<file path="src/rtl/present_key_schedule_if.sv">
// ----------------------------------------------------------------------------
// present_key_schedule_if
//
// Purpose: bundles the load/advance handshake and the round-key result bus of
// the PRESENT-80 key-schedule generator.
//
// Signals:
//   key_load  - one-cycle strobe, capture key_in as K1
//   key_in    - 80-bit master key
//   advance   - consumer has used the current key, step to the next one
//   keyout    - current round key
//   round     - index of the key on keyout (0 together with done means K32)
//   key_valid - keyout holds a valid key
//   done      - keyout holds K32, schedule exhausted
//
// Modports:
//   master - the side that loads keys and consumes round keys
//   slave  - the key-schedule generator itself
// ----------------------------------------------------------------------------
interface present_key_schedule_if #(
    parameter int KEY_W = 80
);
    logic             key_load;
    logic [KEY_W-1:0] key_in;
    logic             advance;
    logic [KEY_W-1:0] keyout;
    logic [4:0]       round;
    logic             key_valid;
    logic             done;

    modport master (
        output key_load, key_in, advance,
        input  keyout, round, key_valid, done
    );

    modport slave (
        input  key_load, key_in, advance,
        output keyout, round, key_valid, done
    );
endinterface

</file>
<file path="src/rtl/present_key_schedule.sv">
// ----------------------------------------------------------------------------
// present_key_schedule
//
// Purpose: sequential PRESENT-80 key schedule. Holds the key in one 80-bit
// register updated in place and produces K1..K32, one step per accepted
// advance. All outputs come straight from registers.
//
// Ports:
//   clk   - system clock, rising edge
//   rst_n - asynchronous active-low reset
//   bus   - present_key_schedule_if.slave (key_load, key_in, advance in;
//           keyout, round, key_valid, done out)
//
// Parameters:
//   KEY_W  - key width, only 80 is supported
//   ROUNDS - number of round keys produced (32)
// ----------------------------------------------------------------------------
module present_key_schedule #(
    parameter int KEY_W  = 80,
    parameter int ROUNDS = 32
) (
    input logic                    clk,
    input logic                    rst_n,
    present_key_schedule_if.slave  bus
);

    // Advancing from this round produces the final key and exhausts the schedule.
    localparam logic [4:0] LAST_ROUND = 5'(ROUNDS - 1);

    typedef enum logic [1:0] {
        ST_IDLE,
        ST_RUN,
        ST_DONE
    } state_t;

    state_t           state;
    logic [KEY_W-1:0] key_q;
    logic [4:0]       round_q;
    logic             valid_q;
    logic             done_q;

    logic [KEY_W-1:0] rot;
    logic [KEY_W-1:0] key_next;

    // PRESENT 4-bit S-box.
    function automatic logic [3:0] sbox(input logic [3:0] x);
        logic [3:0] y;
        case (x)
            4'h0: y = 4'hC;
            4'h1: y = 4'h5;
            4'h2: y = 4'h6;
            4'h3: y = 4'hB;
            4'h4: y = 4'h9;
            4'h5: y = 4'h0;
            4'h6: y = 4'hA;
            4'h7: y = 4'hD;
            4'h8: y = 4'h3;
            4'h9: y = 4'hE;
            4'hA: y = 4'hF;
            4'hB: y = 4'h8;
            4'hC: y = 4'h4;
            4'hD: y = 4'h7;
            4'hE: y = 4'h1;
            default: y = 4'h2;
        endcase
        return y;
    endfunction

    // Next key: rotate left by 61, S-box the top nibble, then fold the current
    // round counter into bits 19:15. The counter before increment is used, so
    // the step to K32 still mixes in 31.
    assign rot      = {key_q[18:0], key_q[79:19]};
    assign key_next = {sbox(rot[79:76]), rot[75:20], rot[19:15] ^ round_q, rot[14:0]};

    // Schedule control. A load always wins, even over a simultaneous advance,
    // and restarts from K1 regardless of where the schedule was. Advances are
    // only honoured while running; idle and exhausted schedules ignore them.
    // The 5-bit round counter naturally wraps to 0 when K32 is produced.
    always_ff @(posedge clk or negedge rst_n) begin
        if (!rst_n) begin
            state   <= ST_IDLE;
            key_q   <= '0;
            round_q <= '0;
            valid_q <= 1'b0;
            done_q  <= 1'b0;
        end else if (bus.key_load) begin
            state   <= ST_RUN;
            key_q   <= bus.key_in;
            round_q <= 5'd1;
            valid_q <= 1'b1;
            done_q  <= 1'b0;
        end else if (bus.advance && state == ST_RUN) begin
            key_q   <= key_next;
            round_q <= round_q + 5'd1;
            if (round_q == LAST_ROUND) begin
                state  <= ST_DONE;
                done_q <= 1'b1;
            end
        end
    end

    assign bus.keyout    = key_q;
    assign bus.round     = round_q;
    assign bus.key_valid = valid_q;
    assign bus.done      = done_q;

endmodule

</file>
<file path="src/flat_wrapper.sv">
// flat-port wrapper written by rule: the top's interface ports become plain ports
module present_key_schedule_flat 
#(
    parameter int KEY_W  = 80,
    parameter int ROUNDS = 32
)
  (clk, rst_n, bus_key_load, bus_key_in, bus_advance, bus_keyout, bus_round, bus_key_valid, bus_done);
  present_key_schedule_if #(.KEY_W(KEY_W)) bus_i ();
  input logic clk;
  input logic rst_n;
  input wire logic [$bits(bus_i.key_load)-1:0] bus_key_load;
  input wire logic [$bits(bus_i.key_in)-1:0] bus_key_in;
  input wire logic [$bits(bus_i.advance)-1:0] bus_advance;
  output wire logic [$bits(bus_i.keyout)-1:0] bus_keyout;
  output wire logic [$bits(bus_i.round)-1:0] bus_round;
  output wire logic [$bits(bus_i.key_valid)-1:0] bus_key_valid;
  output wire logic [$bits(bus_i.done)-1:0] bus_done;
  assign bus_i.key_load = bus_key_load;
  assign bus_i.key_in = bus_key_in;
  assign bus_i.advance = bus_advance;
  assign bus_keyout = bus_i.keyout;
  assign bus_round = bus_i.round;
  assign bus_key_valid = bus_i.key_valid;
  assign bus_done = bus_i.done;
  present_key_schedule #(.KEY_W(KEY_W), .ROUNDS(ROUNDS)) u_core (.clk(clk), .rst_n(rst_n), .bus(bus_i));
endmodule
</file>
<file path="config.mk">
export PLATFORM = asap7
export DESIGN_NAME = present_key_schedule_flat
export DESIGN_NICKNAME = d
export VERILOG_FILES = /design/src/rtl/present_key_schedule_if.sv /design/src/rtl/present_key_schedule.sv /design/src/flat_wrapper.sv
export SDC_FILE = /design/constraint.sdc
export NUM_CORES = 1
export LEC_CHECK = 0
export BUFFER_PORTS_ARGS = -buffer_cell BUFx2_ASAP7_75t_R
export CAP_MARGIN = 0
export CORE_MARGIN = 1
export CORE_UTILIZATION = 52
export CORNER = BC
export CTS_BUF_LIST = BUFx16f_ASAP7_75t_R
export CTS_CLUSTER_SIZE = 14
export DETAILED_ROUTE_END_ITERATION = 12
export PLACE_DENSITY = 0.86
export REMOVE_ABC_BUFFERS = 1
export SLEW_MARGIN = 40
export SYNTH_ARGS = -nofsm -noshare
export SYNTH_HDL_FRONTEND = slang
export SYNTH_SLANG_ARGS = --single-unit
</file>
<file path="constraint.sdc">
# times in ps, capacitances in fF
create_clock -name clk -period 480 [get_ports clk]
set_input_delay 96 -clock clk [delete_from_list [all_inputs] [get_ports clk]]
set_output_delay 96 -clock clk [all_outputs]
set_load 3 [all_outputs]
</file>
==> flow_summary.json, run 1 <==
{
  "cts.sinks": 88,
  "switching_share": 0.325,
  "status": "finished, final reports clean",
  "die_w_um": 14.0,
  "synth_common_cells": "DFFASRHQNx1 (88), INVx1 (88), AO21x1 (82), AND4x1 (77), AOI211x1 (76)",
  "gp_congestion": 0.554,
  "clock_latency_ps": 39,
  "clock_path_buffers": 2,
  "worstPathMaxFanout": 38,
  "p_leak_nw": 40.5,
  "route.vias.total": 5954,
  "initial_core_util": 0.528,
  "avgSynthCellArea_sq_um": 0.146,
  "grt_pass1_wl_um": 2770,
  "grt_start_max_net_pins": 85,
  "cp_top_family": "simple AND/OR/NAND/NOR gates",
  "critPathLaunch": "bus_advance",
  "m3_length_um": 834,
  "drt_iter0_drc": 160,
  "num_antenna_cells": 0,
  "die_area_sq_um": 197,
  "setup-violations-final": 0,
  "first_pass_iters": 4,
  "holdBufCountCts": 0,
  "synth_top_area_frac": 0.443,
  "wl_m4_um": 201,
  "die_y_um": 14.0,
  "syn_inst": 514,
  "period_minus_slack_ps": 273,
  "cts_resized": 0,
  "p_int_mw": 0.528,
  "areaGrowthSynthToFinish_pct": 25.1,
  "numCtsBuffers": 9,
  "max_freq_mhz": 3660,
  "rows": 44,
  "wire_per_inst_um": 2.10,
  "period_share": 0.569,
  "tightest_slew_ps": 265,
  "total_power_mw": 0.783,
  "synth_ff_type": "DFFASRHQNx1",
  "hp-start": "u_core.bus.key_valid$_DFFE_PN0P_",
  "max-slew-margin-rel": 0.173,
  "dp_slack_ps": 189,
  "worstSetupEndpointType": "register",
  "fin_nets": 820,
  "wl_m2_um": 616,
  "critPathLaunchType": "primary input",
  "clockRootBuffer": "BUFx16f",
  "p_clk_frac": 0.371,
  "yosys-top-cells-area": "DFFASRHQNx1 (44%), AOI211x1 (18%), AND4x1 (10%)",
  "worstReg2RegStart": "u_core.bus.done$_DFFE_PN0P_",
  "crit_buf_inv": 3,
  "remaining_drc_errors": 0,
  "p_comb_frac": 0.263,
  "setup_ws_ps": 207,
  "cts_tree": "done",
  "reg2reg_depth": 4,
  "hold_viol": 0,
  "clock_skew_ps": 2.87,
  "portBuffers": 170,
  "cp.required_ps": 500,
  "ios": 171,
  "ys_async_sr_fraction": 1.00,
  "peakVddDrop_v": 0.00298,
  "drive_gt1_frac": 0.290,
  "cts_setup_buffers": 0,
  "avgViaCountPerCell": 7.18,
  "ys_ff_latch": 88,
  "rsz0062_at_grt": "false",
  "seqPwrFrac": 0.366,
  "cp.arrival_ps": 294,
  "synth_area_sq_um": 75.3,
  "reg2reg_slack_ps": 230,
  "core_sq_um": 142,
  "path_clk_slew_ps": 9,
  "fillers": 709,
  "power_density_mw_per_mm2": 8320,
  "worstPathCellList": "BUFx2 -> INVx1 -> OR3x2 -> BUFx6f -> AOI211x1 -> AO21x1",
  "final_max_slew_viol_count": 0,
  "yosysSeqAreaShare": 0.443,
  "grt_usage": 0.108,
  "crit_type": "in -> reg",
  "hold_path.class": "reg -> reg",
  "wirelength_um": 1740,
  "hpwl_um": 1210,
  "maxCapViolCount": 0,
  "r2r-end": "u_core.bus.keyout[79]$_DFFE_PN0P_",
  "antenna_left": 0,
  "max_stage_delay_ps": 66,
  "hold-path-cell-count": 1,
  "p_sw_mw": 0.254,
  "htree_levels": 3,
  "yosysUniqueCellTypes": 28,
  "yosysWarningCount": 1,
  "slowest_stage": "OR3x2",
  "first_global_vias": 5648,
  "yosys.area.top_type": "DFFASRHQNx1",
  "hold_end": "u_core.bus.key_valid$_DFFE_PN0P_",
  "grt_overflow": 0
}
cell type report:
cell class                 instances  area [sq um]  share of cell area
clock buffer                       9          2.89              0.0307
clock inverter                     7         0.423             0.00449
inverter                          90          3.99              0.0424
multi-input combinational        280          33.4               0.355
sequential                        88          33.4               0.354
tap                               88          2.57              0.0273
tie                               88          3.85              0.0409
timing repair buffer             179          13.7               0.145
layout by cell type, fill, tap and decap left out:
cell type / Yosys / layout
AO221x1: 3 / 3
AO22x1: 1 / 1
OR3x1: 6 / 5
AND4x1: 77 / 77
BUFx10: 0 / 1
INVx2: 1 / 8
OA211x2: 2 / 2
AND2x2: 2 / 2
AND3x1: 7 / 7
AOI211x1: 76 / 76
OR3x2: 0 / 1
INVx3: 1 / 2
TIEHIx1: 1 / 88
BUFx16f: 0 / 10
BUFx6f: 2 / 2
OR5x1: 1 / 1
XNOR2x2: 8 / 8
INVx1: 88 / 87
BUFx2: 43 / 169
XNOR2x1: 1 / 1
OAI21x1: 3 / 3
AO21x1: 82 / 82
DFFASRHQNx1: 88 / 88
NOR2x1: 1 / 1
AOI21x1: 1 / 1
OR2x2: 3 / 3
OA21x2: 1 / 1
NAND2x1: 5 / 5
BUFx3: 8 / 6
metrics by stage:
stage | utilization | TNS [ps] | instance area, sq um | std cells | hold slack, ps
final | 0.661 | 0 | 94.1 | 829 | 37.6
after detailed placement | 0.638 | 0 | 90.8 | 813 | 37.3
after global placement | 0.634 | 0 | 90.3 | 811 | 37.5
after CTS | 0.661 | 0 | 94.1 | 829 | 37.6
after floorplan | - | -2773 | 74.6 | 546 | 36.0
after global routing | 0.661 | 0 | 94.1 | 829 | 39.3
power groups by stage:
stage                     sequential, mW  combinational, mW  clock (mW)
after CTS                          0.286              0.205       0.291
after global routing               0.288              0.214       0.300
after detailed placement           0.290              0.204           0
final                              0.286              0.206       0.290
after floorplan                    0.284              0.128           0
after global placement             0.289              0.202           0
worst register-to-register path, stage by stage, from the launching register on:
cell	delay, ps
DFFASRHQNx1	47
BUFx3	56
AND4x1	92
OA211x2	23
AO221x1	18
how the worst max path moves through the flow:
stage | slack (ps) | cells after the start | end
floorplan | -35 | 4 | u_core.bus.keyout[0]$_DFFE_PN0P_
global placement | 192 | 6 | u_core.bus.keyout[5]$_DFFE_PN0P_
detailed placement | 189 | 6 | u_core.bus.keyout[67]$_DFFE_PN0P_
CTS | 225 | 6 | u_core.bus.keyout[67]$_DFFE_PN0P_
global route | 208 | 6 | u_core.bus.keyout[47]$_DFFE_PN0P_
finish | 207 | 6 | u_core.bus.keyout[62]$_DFFE_PN0P_
registers in the layout, summed over array words and instances, names as in the netlist:
register              cells
u_core.bus.keyout        80
u_core.bus.round          5
u_core.bus.done           1
u_core.bus.key_valid      1
u_core.state              1
metal layers:
metal	vias to the layer above	part of all wire	track usage
M1	2178	-	-
M2	3226	0.35	0.247
M3	444	0.48	0.208
M4	104	0.12	0.0354
M5	2	0.051	0.0395
M6	0	0	0
M7	-	0	0
logic make-up (layout without fill, tap and decap cells):
group,count (synthesis),count (layout),share of synthesized area
AND/OR/NAND/NOR,102,102,0.134
buffers and inverters,145,285,0.113
other,1,88,0.000581
XOR/XNOR,9,9,0.0194
AO/OA/AOI/OAI,169,169,0.290
flip-flops,88,88,0.443
Power figures use the tool's default switching activity.
==> run 2: changes to the inputs <==
ABC_AREA = 1   (was not set)
CORE_UTILIZATION = 48   (was 52)
PLACE_DENSITY = 0.85   (was 0.86)
clock period = 245 ps   (was 480 ps; I/O delays follow)
==> run 2 against run 1 <==
Setup slack got worse by 170 ps. Sequential share of layout area rose by 1.7 points. Critical path depth fell by 4. Routed wire length fell by 12%. Cell area fell by 4.5%. Critical path type is now reg -> out. Global-route usage fell by 1.1 points. Critical endpoint is now bus_keyout[17]. Final cell count fell by 0.48%. Non-clock buffer count rose by 4. Hold slack got worse by 14 ps. First-iteration DRC count fell by 28%. Total power rose by 97%. Combinational power rose by 110%.
==> flow_summary.json, run 2 <==
{
  "final_max_slew_viol_count": 0,
  "grt_start_max_net_pins": 89,
  "p_leak_nw": 39.4,
  "wirelength_um": 1540,
  "place_inst": 810,
  "fillers": 746,
  "period_minus_slack_ps": 210,
  "antenna_left": 0,
  "maxCapViolCount": 0,
  "clock_path_buffers": 2,
  "yosys-top-cells-area": "DFFASRHQNx1 (48%), OAI21x1 (10%), AOI22x1 (8.4%)",
  "m3_length_um": 727,
  "dp_slack_ps": 42.8,
  "layoutNonFillerInstCount": 825,
  "cts.sinks": 88,
  "ios": 171,
  "max_stage_delay_ps": 68,
  "max_freq_mhz": 4760,
  "grt_usage": 0.0969,
  "areaGrowthSynthToFinish_pct": 30.2,
  "p_clk_frac": 0.359,
  "worstPathCellList": "INVx1 -> BUFx2",
  "critPathLaunchType": "register",
  "first_pass_iters": 3,
  "rows": 44,
  "seqPwrFrac": 0.363,
  "gp_congestion": 0.573,
  "wire_per_inst_um": 1.87,
  "cts_resized": 0,
  "regArea_sq_um": 33.4,
  "avgSynthCellArea_sq_um": 0.143,
  "grt_overflow": 0,
  "hpwl_um": 1190,
  "slowest_stage": "DFFASRHQNx1",
  "largest_reg_flops": 80,
  "avgViaCountPerCell": 6.45,
  "synth_top_area_frac": 0.483,
  "crit_type": "reg -> out",
  "clock_latency_ps": 38,
  "initial_core_util": 0.487,
  "route.vias.total": 5323,
  "cts_tree": "done",
  "ys_async_sr_fraction": 1.00,
  "total_power_mw": 1.54,
  "clockRootBuffer": "BUFx16f",
  "die_y_um": 14.0,
  "tightest_slew_ps": 151,
  "p_sw_mw": 0.525,
  "final_common_cell": "BUFx2",
  "syn_inst": 483,
  "setup_ws_ps": 34.9,
  "hold_path.class": "in -> reg",
  "wl_m4_um": 192,
  "tns_ps": 0,
  "peakVddDrop_v": 0.00566,
  "path_clk_slew_ps": 10,
  "fin_nets": 817,
  "synth_common_cells": "INVx1 (91), DFFASRHQNx1 (88), AO21x1 (66), OAI21x1 (62), NOR2x1 (45)",
  "remaining_drc_errors": 0,
  "htree_levels": 3,
  "holdBufCountCts": 0,
  "hold_viol": 0,
  "multi_input_area_sq_um": 28.8,
  "yosysSeqAreaShare": 0.483,
  "p_int_mw": 1.01,
  "worstPathMaxFanout": 9,
  "num_antenna_cells": 0,
  "die_area_sq_um": 196,
  "yosysWarningCount": 1,
  "drive_gt1_frac": 0.290,
  "cp.required_ps": 196,
  "switching_share": 0.341,
  "p_comb_frac": 0.278,
  "synth_area_sq_um": 69.0,
  "ys_ff_latch": 88,
  "max-slew-margin-rel": 0.529,
  "power_density_mw_per_mm2": 17100,
  "first_global_vias": 5121,
  "period_share": 0.858,
  "wl_m2_um": 534,
  "clock_skew_ps": 3.79,
  "grt_pass1_wl_um": 2430,
  "rsz0062_at_grt": "false",
  "numCtsBuffers": 9,
  "portBuffers": 170,
  "setup-violations-final": 0,
  "yosysMostFrequentCell": "INVx1",
  "worstSetupEndpointType": "output port",
  "cp.arrival_ps": 161,
  "drt_iter0_drc": 116,
  "yosysUniqueCellTypes": 25,
  "die_w_um": 14.0,
  "core_sq_um": 142,
  "status": "finished, final reports clean",
  "yosys.area.top_type": "DFFASRHQNx1",
  "final_cell_mix": "BUFx2 (169), INVx1 (95), DFFASRHQNx1 (88), TIEHIx1 (88), AO21x1 (66)",
  "cts_setup_buffers": 0,
  "synth_ff_type": "DFFASRHQNx1"
}
run 2: cell types whose count changed in the layout (fill, tap and decap cells not counted), sizes merged, moves of 16 or more:
cell / delta
NAND2: +26
AOI211: -75
AO21: -16
OAI21: +59
AOI22: +40
AND4: -77
NOR2: +45
run 2: per-layer routing:
layer	part of all wire	track usage
M7	0	0
M6	0	0
M5	0.056	0.0424
M4	0.12	0.0370
M3	0.47	0.184
M2	0.35	0.215
run 2: final timing paths:
path                                                   start                                 to  slack (ps)  depth (start not counted)
min                                           bus_key_in[13]  u_core.bus.keyout[13]$_DFFE_PN0P_          24                          3
min in group asynchronous                              rst_n  u_core.bus.keyout[24]$_DFFE_PN0P_          27                          2
max in group asynchronous                              rst_n  u_core.bus.keyout[70]$_DFFE_PN0P_         171                          2
min reg2reg                 u_core.bus.keyout[8]$_DFFE_PN0P_   u_core.bus.keyout[8]$_DFFE_PN0P_          38                          1
max reg2reg                      u_core.bus.done$_DFFE_PN0P_  u_core.bus.keyout[62]$_DFFE_PN0P_          38                          5
max                        u_core.bus.keyout[17]$_DFFE_PN0P_                     bus_keyout[17]          35                          2
run 2: final cells by class:
class                           count  area share
Clock inverter                      6     0.00325
Tie cell                           88      0.0428
Sequential cell                    88       0.371
Tap cell                           88      0.0286
Clock buffer                        9      0.0321
Timing Repair Buffer              183       0.155
Multi-Input combinational cell    270       0.321
Inverter                           93      0.0458
run 2: cell families (layout without fill, tap and decap cells):
group / count (synthesis) / after routing / share of synthesized area
simple gates: 85 / 85 / 0.112
buf+inv: 124 / 291 / 0.0984
other cells: 1 / 88 / 0.000634
xor+xnor: 6 / 6 / 0.0139
flops: 88 / 88 / 0.483
compound gates: 179 / 179 / 0.291
run 2: power groups by stage:
stage	clock [mW]	combinational, mW	sequential [mW]
3_3_place_gp	0	0.422	0.564
2_1_floorplan	0	0.276	0.557
6_report	0.552	0.428	0.559
3_5_place_dp	0	0.428	0.565
4_1_cts	0.555	0.429	0.559
5_1_grt	0.574	0.447	0.563
run 2: per-stage QoR:
step | area [sq um] | hold slack, ps | util
global route | 89.9 | 23.2 | 0.634
floorplan | 70.2 | 32.1 | -
finish | 89.9 | 23.9 | 0.634
CTS | 89.9 | 22.4 | 0.634
detailed placement | 86.7 | 37.4 | 0.611
global placement | 86.7 | 37.7 | 0.611
run 2: worst max-delay path: cells and delay by family, from the launching register on:
family | cells | cell delay (ps)
flops | 1 | 68
buf+inv | 2 | 55
==> run 3: changes to the inputs <==
CORE_ASPECT_RATIO = 1.25   (was not set)
==> run 3 against run 2 <==
Via count fell by 1.1%. Non-clock buffer count fell by 1. Clock skew fell by 0.083 ps. Sequential power fell by 0.7%. Total power rose by 0.49%. Hold slack got worse by 3.3 ps. Utilization rose by 0.58 points. Global-route usage fell by 0.47 points. Fmax rose by 4.1%. Critical path depth rose by 3. Register-to-register slack improved by 6 ps. Critical path type is now reg -> reg. Die area rose by 0.16%.
==> flow_summary.json, run 3 (same netlist as run 2, synthesis figures left out) <==
{
  "status": "finished, final reports clean",
  "cts_resized": 0,
  "hpwl_um": 1170,
  "numCtsBuffers": 9,
  "cts_setup_buffers": 0,
  "setup-violations-final": 0,
  "areaGrowthSynthToFinish_pct": 31.0,
  "power_density_mw_per_mm2": 17100,
  "core_sq_um": 141,
  "layoutNonFillerInstCount": 835,
  "first_pass_iters": 3,
  "initial_core_util": 0.488,
  "max_freq_mhz": 4960,
  "period_share": 0.824,
  "portBuffers": 170,
  "multi_input_area_sq_um": 28.8,
  "critPathLaunchType": "register",
  "rsz0062_at_grt": "false",
  "p_leak_nw": 39.7,
  "fillers": 743,
  "regArea_sq_um": 33.4,
  "timing.hold.ws_ps": 20.6,
  "clockRootBuffer": "BUFx16f",
  "wirelength_um": 1490,
  "worstPathCellList": "NAND3x2 -> NAND2x2 -> BUFx24 -> OAI21x1 -> AO21x1",
  "avgViaCountPerCell": 6.30,
  "wire_per_inst_um": 1.78,
  "wl_m2_um": 510,
  "remaining_drc_errors": 0,
  "cp.arrival_ps": 225,
  "drt_iter0_drc": 120,
  "peakVddDrop_v": 0.00678,
  "tightest_slew_ps": 111,
  "drive_gt1_frac": 0.293,
  "worstSetupEndpointType": "register",
  "place_inst": 819,
  "cts.sinks": 88,
  "m3_length_um": 733,
  "die_area_sq_um": 196,
  "gp_congestion": 0.548,
  "rows": 49,
  "die_y_um": 15.4,
  "grt_start_max_net_pins": 85,
  "final_common_cell": "BUFx2",
  "num_antenna_cells": 0,
  "grt_usage": 0.0922,
  "final_max_slew_viol_count": 0,
  "final_cell_mix": "BUFx2 (169), INVx1 (93), DFFASRHQNx1 (88), TIEHIx1 (88), AO21x1 (66)",
  "grt_pass1_wl_um": 2410,
  "hold_path.class": "in -> async",
  "hold_viol": 0,
  "route.vias.total": 5263,
  "holdBufCountCts": 0,
  "worstPathMaxFanout": 84,
  "antenna_left": 0,
  "fin_nets": 816,
  "clock_path_buffers": 2,
  "period_minus_slack_ps": 202,
  "clock_latency_ps": 38,
  "wl_m4_um": 159,
  "reg2reg_slack_ps": 43,
  "cp.required_ps": 269,
  "crit_type": "reg -> reg",
  "clock_skew_ps": 3.70,
  "maxCapViolCount": 0,
  "htree_levels": 3,
  "first_global_vias": 5110,
  "max_stage_delay_ps": 56,
  "ios": 171,
  "slowest_stage": "DFFASRHQNx1",
  "path_clk_slew_ps": 9,
  "grt_overflow": 0,
  "max-slew-margin-rel": 0.653,
  "largest_reg_flops": 80,
  "cts_tree": "done",
  "die_w_um": 12.7
}
run 3: worst paths after layout:
path	startpoint	endpoint	cells after the start
hold / removal	rst_n	u_core.bus.keyout[39]$_DFFE_PN0P_	1
hold reg to reg	u_core.bus.keyout[20]$_DFFE_PN0P_	u_core.bus.keyout[20]$_DFFE_PN0P_	1
max in group asynchronous	rst_n	u_core.bus.keyout[21]$_DFFE_PN0P_	2
setup / recovery	u_core.bus.done$_DFFE_PN0P_	u_core.bus.keyout[69]$_DFFE_PN0P_	5
setup reg to reg	u_core.bus.done$_DFFE_PN0P_	u_core.bus.keyout[69]$_DFFE_PN0P_	5
min in group clk	bus_key_in[30]	u_core.bus.keyout[30]$_DFFE_PN0P_	3
run 3: cell type report:
cell class / count / area share
sequential: 88 / 0.369
multi-input combinational: 270 / 0.319
timing repair buffer: 182 / 0.156
inverter: 93 / 0.0454
tie: 88 / 0.0425
clock buffer: 9 / 0.0319
tap: 98 / 0.0316
clock inverter: 7 / 0.00451
run 3: metrics by stage:
step	utilization	TNS, ps	power, mW	worst slack [ps]	cell area (sq um)
5_1_grt	0.640	0	1.59	32.4	90.5
3_5_place_dp	0.616	0	0.994	53.3	87.2
4_1_cts	0.640	0	1.55	44.3	90.5
2_1_floorplan	-	-615	0.833	-38.7	70.2
3_3_place_gp	0.616	0	0.989	54.1	87.2
6_report	0.640	0	1.55	43.2	90.5
run 3: power by group:
| part | switching, mW | internal [mW] |
|---|---|---|
| combinational | 0.252 | 0.178 |
| clock | 0.218 | 0.342 |
| sequential | 0.0584 | 0.497 |
| total | 0.529 | 1.02 |
run 3: critical path, delay by kind of cell, from the launching register on:
| family | cells | cell delay, ps |
|---|---|---|
| buffers and inverters | 1 | 30 |
| and+or+nand+nor | 2 | 47 |
| DFF | 1 | 56 |
| AOI/OAI and AO/OA | 2 | 32 |
run 3: per-layer routing:
layer / GRT usage / part of all wire / vias up
M1: - / - / 1961
M2: 0.206 / 0.34 / 2846
M3: 0.179 / 0.49 / 360
M4: 0.0336 / 0.11 / 96
M5: 0.0363 / 0.056 / 0
M6: 0 / 0 / 0
M7: 0 / 0 / -
